==> src/rtl/div_rr_pkg.sv <==
// div_rr_pkg: shared FSM state type and constants for the round-robin divider scheduler
package div_rr_pkg;
   typedef enum logic [1:0] {IDLE, ISSUE, WAIT, RESPOND} state_t;
   localparam int MAX_LEN = 64;
   localparam logic [MAX_LEN-1:0] DZ_QUOT = '1;
endpackage

==> src/rtl/rr_pick.sv <==
// rr_pick: combinational round-robin picker, first set request at or after ptr, wrapping modulo NREQ
module rr_pick #(
   parameter int NREQ = 4,
   parameter int IDXW = $clog2(NREQ)
) (
   input  logic [NREQ-1:0] req,
   input  logic [IDXW-1:0] ptr,
   output logic            any,
   output logic [IDXW-1:0] idx
);
   logic [IDXW-1:0] j;
   logic hit;
   always_comb begin
      any = |req;
      idx = ptr;
      j = ptr;
      hit = 1'b0;
      for (int i = 0; i < NREQ; i++) begin
         if (!hit && req[j]) begin
            idx = j;
            hit = 1'b1;
         end
         j = (j == IDXW'(NREQ - 1)) ? '0 : j + IDXW'(1);
      end
   end
endmodule

==> src/rtl/div_rr_sched.sv <==
// div_rr_sched: round-robin scheduler sharing one external sequential divider among NREQ requesters.
// Define DIV_ZERO_BYPASS_EN to answer B==0 requests locally (Q=all-ones, R=A, RSP_DZ=1) without the divider.
module div_rr_sched
   import div_rr_pkg::*;
#(
   parameter int LEN = 16,
   parameter int NREQ = 4,
   localparam int IDXW = $clog2(NREQ)
) (
   input  logic                CLK,
   input  logic                RST,
   input  logic [NREQ-1:0]     REQ,
   input  logic [NREQ*LEN-1:0] A,
   input  logic [NREQ*LEN-1:0] B,
   output logic [NREQ-1:0]     RSP_VALID,
   output logic [LEN-1:0]      Q,
   output logic [LEN-1:0]      R,
   output logic                RSP_DZ,
   output logic                BUSY,
   output logic [IDXW-1:0]     GNT_IDX,
   output logic                DIV_START,
   output logic [LEN-1:0]      DIV_A,
   output logic [LEN-1:0]      DIV_B,
   input  logic                DIV_DONE,
   input  logic [LEN-1:0]      DIV_Q,
   input  logic [LEN-1:0]      DIV_R
);
   state_t state, state_nx;
   logic any, bypass;
   logic [IDXW-1:0] win, ptr, gnt;
   logic [LEN-1:0] a_arr [NREQ];
   logic [LEN-1:0] b_arr [NREQ];
   logic [LEN-1:0] div_a, div_b, q, r;
   logic [NREQ-1:0] rsp_valid;
   for (genvar i = 0; i < NREQ; i++) begin : g_slice
      assign a_arr[i] = A[i*LEN +: LEN];
      assign b_arr[i] = B[i*LEN +: LEN];
   end
   rr_pick #(.NREQ(NREQ), .IDXW(IDXW)) u_pick (
      .req(REQ),
      .ptr(ptr),
      .any(any),
      .idx(win)
   );
`ifdef DIV_ZERO_BYPASS_EN
   logic dz;
   assign bypass = b_arr[win] == '0;
   always_ff @(posedge CLK or posedge RST) begin
      if (RST)
         dz <= 1'b0;
      else if (state == IDLE && any && bypass)
         dz <= 1'b1;
      else if (state == WAIT && DIV_DONE)
         dz <= 1'b0;
   end
   assign RSP_DZ = dz;
`else
   assign bypass = 1'b0;
   assign RSP_DZ = 1'b0;
`endif
   always_ff @(posedge CLK or posedge RST) begin
      if (RST)
         state <= IDLE;
      else
         state <= state_nx;
   end
   always_comb begin
      state_nx = state;
      case (state)
         IDLE:    state_nx = !any ? IDLE : bypass ? RESPOND : ISSUE;
         ISSUE:   state_nx = WAIT;
         WAIT:    state_nx = DIV_DONE ? RESPOND : WAIT;
         default: state_nx = IDLE;
      endcase
   end
   // RESPOND never arbitrates, giving the grantee one edge to drop REQ before the next pick
   always_ff @(posedge CLK or posedge RST) begin
      if (RST) begin
         div_a <= '0;
         div_b <= '0;
         gnt <= '0;
         ptr <= '0;
         q <= '0;
         r <= '0;
         rsp_valid <= '0;
      end else begin
         rsp_valid <= '0;
         if (state == IDLE && any) begin
            div_a <= a_arr[win];
            div_b <= b_arr[win];
            gnt <= win;
            if (bypass) begin
               q <= DZ_QUOT[LEN-1:0];
               r <= a_arr[win];
               rsp_valid[win] <= 1'b1;
            end
         end
         if (state == WAIT && DIV_DONE) begin
            q <= DIV_Q;
            r <= DIV_R;
            rsp_valid[gnt] <= REQ[gnt];
         end
         if (state == RESPOND)
            ptr <= (gnt == IDXW'(NREQ - 1)) ? '0 : gnt + IDXW'(1);
      end
   end
   assign RSP_VALID = rsp_valid;
   assign Q = q;
   assign R = r;
   assign BUSY = state != IDLE;
   assign GNT_IDX = gnt;
   assign DIV_START = state == ISSUE;
   assign DIV_A = div_a;
   assign DIV_B = div_b;
endmodule

==> config.mk <==
export PLATFORM = asap7
export DESIGN_NAME = div_rr_sched
export DESIGN_NICKNAME = d
export VERILOG_FILES = /design/src/rtl/div_rr_pkg.sv /design/src/rtl/rr_pick.sv /design/src/rtl/div_rr_sched.sv
export SDC_FILE = /design/constraint.sdc
export NUM_CORES = 1
export LEC_CHECK = 0
export ABC_CLOCK_PERIOD_IN_PS = 393
export BUFFER_PORTS_ARGS = -buffer_cell BUFx2_ASAP7_75t_R
export CAP_MARGIN = 20
export CELL_PAD_IN_SITES_DETAIL_PLACEMENT = 1
export CELL_PAD_IN_SITES_GLOBAL_PLACEMENT = 2
export CORE_MARGIN = 0.75
export CORE_UTILIZATION = 29
export CORNER = TC
export DETAILED_ROUTE_END_ITERATION = 6
export PLACE_DENSITY = 0.92
export SETUP_SLACK_MARGIN = 5.0
export SLEW_MARGIN = 15
export SYNTH_ARGS = -nofsm -noshare
export SYNTH_HDL_FRONTEND = slang
export SYNTH_SLANG_ARGS = --single-unit
==> constraint.sdc <==
# times in ps, capacitances in fF
create_clock -name CLK -period 393 [get_ports CLK]
set_input_delay 19.65 -clock CLK [delete_from_list [all_inputs] [get_ports CLK]]
set_output_delay 19.65 -clock CLK [all_outputs]
set_load 3 [all_outputs]
==> results.toml, run 1 <==
[sta]
fin_crit_sh_pct = 94.0
drv_slew = 0
setup_tns_ps = 0
setup_ws_ps = 23.6
holdWs_ps = -0.111
fmax_mhz = 2710
setup_viol = 0
slew_headroom_pct = 50.2
max_slew.worst_pin.slew_ps = 159
rsz0062_at_grt = "false"
finalHoldViolations = 3
fin_skew_ps = 3.99
period_needed_ps = 369

[pwr]
p_leak_nw = 70.4
vdd_drop_max_v = 0.00324
cellPowerDensity_mw_per_mm2 = 15000
power.total_mw = 1.50

[floorplan]
ios = 240
placementRows = 55
core_area_um2 = 225
die_h_um = 16.6
die_w_um = 16.6
dieArea_um2 = 277
initial_core_util_pct = 29.6

[synth]
synth_seq_cells = 74
synthCells = 483
yosysWarnings = 1
synth_top_area_cell = "DFFASRHQNx1"
ys_seq_area_share_pct = 42.3
synth_area_leaders = "DFFASRHQNx1 42%, AOI221x1 8.3%, OR2x2 7.9%"
synthesis.area_um2 = 66.4
synth_top_area_share_pct = 42.3
syn_area_per_cell_um2 = 0.137
synth_cell_types = 27

[routing]
drcViolationCount = 0
drt_iter0_markers = 90
wl_m2_um = 751
firstDrtPassIters = 4
wl_m4_um = 236
wl_um = 2070
dr_wl_m3_um = 959
drt-vias-per-instance = 6.08
wire_per_inst_um = 1.99
vias = 6296
ant_nets = 0

[clock_network]
clk_pin_slew_worst_paths_ps = 27
htree_levels = 3
ctsResizeCount = 0
numCtsBuffers = 9
cts_tree = "built"
cts_root_buf = "BUFx4"
clock_latency_ps = 65
clkSinkCount = 74
clk_path_buf_depth = 2

[global_routing]
grt-ovfl-total = 0
grt.m2_usage_pct = 18.9
track_usage_pct = 8.99
gr-usage-m4_pct = 4.50
grt_util_m3_pct = 17.1
grt_pass1_vias = 6338
grt_pass1_wl_um = 3180
grt_max_degree = 66
top_usage_layer = "M2"

[setup_path]
required_ps = 442
cpPeakStageDelay_ps = 84
startpoint_type = "register"
path_depth = 8
critical_path_class = "register to register"
crit_slowest_cell = "DFFASRHQNx1"
rr_worst_depth = 8
end_kind = "register"
critical_path_buf_inv_count = 3
cp_cell_sequence = "AO22x1 -> AO221x2 -> BUFx6f -> OR2x2 -> OAI21x1 -> BUFx2 -> AOI221x1 -> BUFx2"
critPathArrivalTime_ps = 418
path_delay_family = "compound AO/OA/AOI/OAI gates"
worstPathMaxFanout = 64
critPathMostFrequentCell = "BUFx2"

[finish]
syn_to_final_growth_pct = 50.4
diodes = 0
nFillCells = 1553
layout-drive-gt1-share_pct = 56.6
nNetsFinal = 1088

[hold_path]
hp-class = "primary input to async pin"

[placement]
post-place-ws_ps = 75.5
gp_congestion = 0.533
hpwl_um = 1380
port-buffer-count = 238

[status]
status = "complete, but fails checks"
violations = "negative hold slack"

[job]
cap_violations = 0
[worst paths after layout]
kind / startpoint / end / slack, ps
max in group asynchronous: RST / GNT_IDX[0] / 278
min in group CLK: B[52] / DIV_B[4] / 2
worst max register to register: ptr[0] / DIV_A[9] / 24
worst max-delay path: ptr[0] / DIV_A[9] / 24
worst min register to register: DIV_B[8] / DIV_B[8] / 65
worst min-delay path: RST / R[15] / -0.1
[Yosys cell counts (all sizes together)]
master     number
BUF            35
OR2            60
AND4           29
OR3             2
DFFASRHQN      74
AND2            8
AOI221         27
AO21           23
TIELO           1
NAND2          56
OA21           39
AO221           1
OR4             1
OAI21          26
TIEHI           1
XOR2            2
AOI21           4
INV            78
AND3            1
AO32            1
AO22            2
NOR2            6
OA22            6
[placed cells by master, fill, tap and decap left out, types with 9 or more instances in the layout]
cell type	instances
AO21x1	22
NAND2x1	56
BUFx2	379
OAI21x1	26
INVx1	77
AOI221x1	27
TIEHIx1	74
OR2x2	60
DFFASRHQNx1	74
OA21x2	39
BUFx4	9
AND4x1	29
[report_power, final]
| group | total (mW) | internal (mW) | switching, mW | leakage [nW] |
|---|---|---|---|---|
| clock | 0.144 | 0.0511 | 0.0926 | 1.87 |
| combinational | 0.906 | 0.412 | 0.495 | 54.8 |
| sequential | 0.446 | 0.386 | 0.0597 | 13.7 |
[per-stage QoR]
stage	instance area, um^2	utilization [%]	instances
global placement	87.9	39.1	878
detailed placement	87.9	39.1	878
CTS	99.0	44.1	1025
finish	99.8	44.5	1036
floorplan	69.6	-	556
global route	99.8	44.5	1036
[kinds of logic (layout without fill, tap and decap cells)]
family                 Yosys count  in the layout  synth area share (%)
AND/OR/NAND/NOR                163            163                  22.2
AO/OA/AOI/OAI                  129            129                  24.7
buffers and inverters          113            483                  10.2
flip-flops                      74             74                  42.3
other                            2             75                 0.132
XOR/XNOR                         2              2                 0.483
[sequential cells by signal (all words and copies together) (netlist names)]
name	cells
ptr	2
RSP_VALID	4
DIV_A	16
R	16
state	2
Q	16
GNT_IDX	2
DIV_B	16
[what timing repair did]
action / in CTS / in global routing
hold buffers: 131 / 10
setup buffers: 0 / 1
endpoints found under the setup margin: 0 / 1
endpoints found under the hold margin: 100 / 10
[tightest hold or removal path, stage by stage]
cell and delay (ps):
BUFx2 15, BUFx2 18, INVx2 54
[area by class of cell]
| type | instances | area (um^2) | area share [%] |
|---|---|---|---|
| clock buffers | 9 | 0.919 | 0.920 |
| multi-input cells | 294 | 31.5 | 31.6 |
| repair buffers | 389 | 28.8 | 28.8 |
| flip-flops and latches | 74 | 28.1 | 28.1 |
| clock inverters | 7 | 0.656 | 0.657 |
| inverters | 78 | 3.43 | 3.43 |
| well taps | 110 | 3.21 | 3.21 |
| tie cells | 75 | 3.28 | 3.29 |
[layer usage]
layer	vias to the layer above	share of wire, %
M2	3359	36
M4	139	11
M7	-	0
M3	398	46
M1	2396	-
M5	2	5.8
M6	2	0
Note: power is estimated with default switching activity, not from simulation.
==> run 2, diff against run 1 <==
==> constraint.sdc (replaced) <==
# times in ps, capacitances in fF
create_clock -name CLK -period 393 [get_ports CLK]
set_input_delay 117.9 -clock CLK [delete_from_list [all_inputs] [get_ports CLK]]
set_output_delay 117.9 -clock CLK [all_outputs]
set_load 3 [all_outputs]
==> results.toml, run 2 (synthesized netlist as in run 1, its figures left out) <==
[clock_network]
clock_latency_ps = 64
ctsResizeCount = 0
numCtsBuffers = 9
cts_root_buf = "BUFx4"
postCtsSetupBuffers = 0
cts_hold_buf = 0
clk_path_buf_depth = 2
cts_tree = "built"
htree_levels = 3
clkSinkCount = 74
clk_pin_slew_worst_paths_ps = 24

[setup_path]
critical_path_class = "register to register"
end_kind = "register"
required_ps = 449
startpoint_type = "register"
worstPathMaxFanout = 65
critPathArrivalTime_ps = 420
r2r_start = "ptr[1]"
startpoint = "ptr[1]"

[floorplan]
die_h_um = 16.6
ios = 240
die_w_um = 16.6
placementRows = 55
initial_core_util_pct = 29.6
dieArea_um2 = 277
core_area_um2 = 225

[finish]
nNetsFinal = 952
diodes = 0
nFillCells = 1472
layout_common_cells = "239 x BUFx2, 77 x INVx1, 74 x DFFASRHQNx1, 74 x TIEHIx1, 60 x OR2x2"
syn_to_final_growth_pct = 36.3
final_common_cell = "BUFx2"
layout-drive-gt1-share_pct = 49.1

[sta]
setup_tns_ps = 0
setup_ws_ps = 29.1
finalHoldViolations = 0
period_needed_ps = 364
setup_viol = 0
fmax_mhz = 2750
rsz0062_at_grt = "false"
slew_headroom_pct = 40.5
max_slew.worst_pin.slew_ps = 190
drv_slew = 0
fin_crit_sh_pct = 92.6
fin_skew_ps = 3.47
holdWs_ps = 65.2

[placement]
post-place-ws_ps = 19.4
hpwl_um = 1440
port-buffer-count = 238
gp_congestion = 0.549

[routing]
drt_iter0_markers = 88
firstDrtPassIters = 2
wl_um = 1890
wire_per_inst_um = 2.10
drcViolationCount = 0
vias = 5680
ant_nets = 0
drt-vias-per-instance = 6.31

[pwr]
p_leak_nw = 62.3
cellPowerDensity_mw_per_mm2 = 16100
power.total_mw = 1.45
vdd_drop_max_v = 0.00460

[global_routing]
grt_max_degree = 66
grt_pass1_vias = 5562
track_usage_pct = 8.31
grt_pass1_wl_um = 2910
grt-ovfl-total = 0

[hold_path]
hp-class = "register to register"
hp-start = "DIV_A[5]"

[job]
cap_violations = 0

[status]
status = "finished clean"
## run 2: metal layers
metal	vias up	wire [um]	GRT usage, %
M4	136	195	4.33
M2	3025	776	19.0
M6	0	0	0
M1	2124	-	-
M5	0	124	3.74
M3	395	791	14.3
M7	-	0	0
## run 2: path summary, 6_finish.rpt
path | endpoint | slack, ps | depth (start not counted)
hold reg to reg | DIV_A[5] | 65 | 1
hold / removal | DIV_A[5] | 65 | 1
setup reg to reg | DIV_A[6] | 29 | 7
setup / recovery | DIV_A[6] | 29 | 7
min in group asynchronous | Q[10] | 74 | 2
max in group asynchronous | DIV_B[1] | 215 | 3
## run 2: area by class of cell
cell class / instances / area (um^2) / share of cell area (%)
Multi-Input combinational cell: 294 / 31.5 / 34.8
Sequential cell: 74 / 28.1 / 31.0
Timing Repair Buffer: 253 / 19.2 / 21.3
Inverter: 78 / 3.43 / 3.79
Tie cell: 75 / 3.28 / 3.62
Tap cell: 110 / 3.21 / 3.54
Clock buffer: 13 / 1.55 / 1.71
Clock inverter: 3 / 0.248 / 0.274
## run 2: power breakdown
part	internal, mW	total (mW)	switching [mW]
sequential	0.387	0.448	0.0617
clock	0.0746	0.156	0.0819
combinational	0.376	0.850	0.474
total	0.837	1.45	0.618
## run 2: metrics by stage
stage	instance area, um^2	util, %	instances
global placement	88.7	39.5	884
detailed placement	88.7	39.5	884
CTS	90.5	40.3	900
global route	90.5	40.3	900
floorplan	69.6	-	556
finish	90.5	40.3	900
## run 2: critical path, cell delays in order, from the launching register on
cell	delay (ps)
DFFASRHQNx1	83
INVx1	26
AO32x1	34
AOI221x1	24
BUFx24	42
NAND2x1	35
AND4x1	36
AOI221x1	15
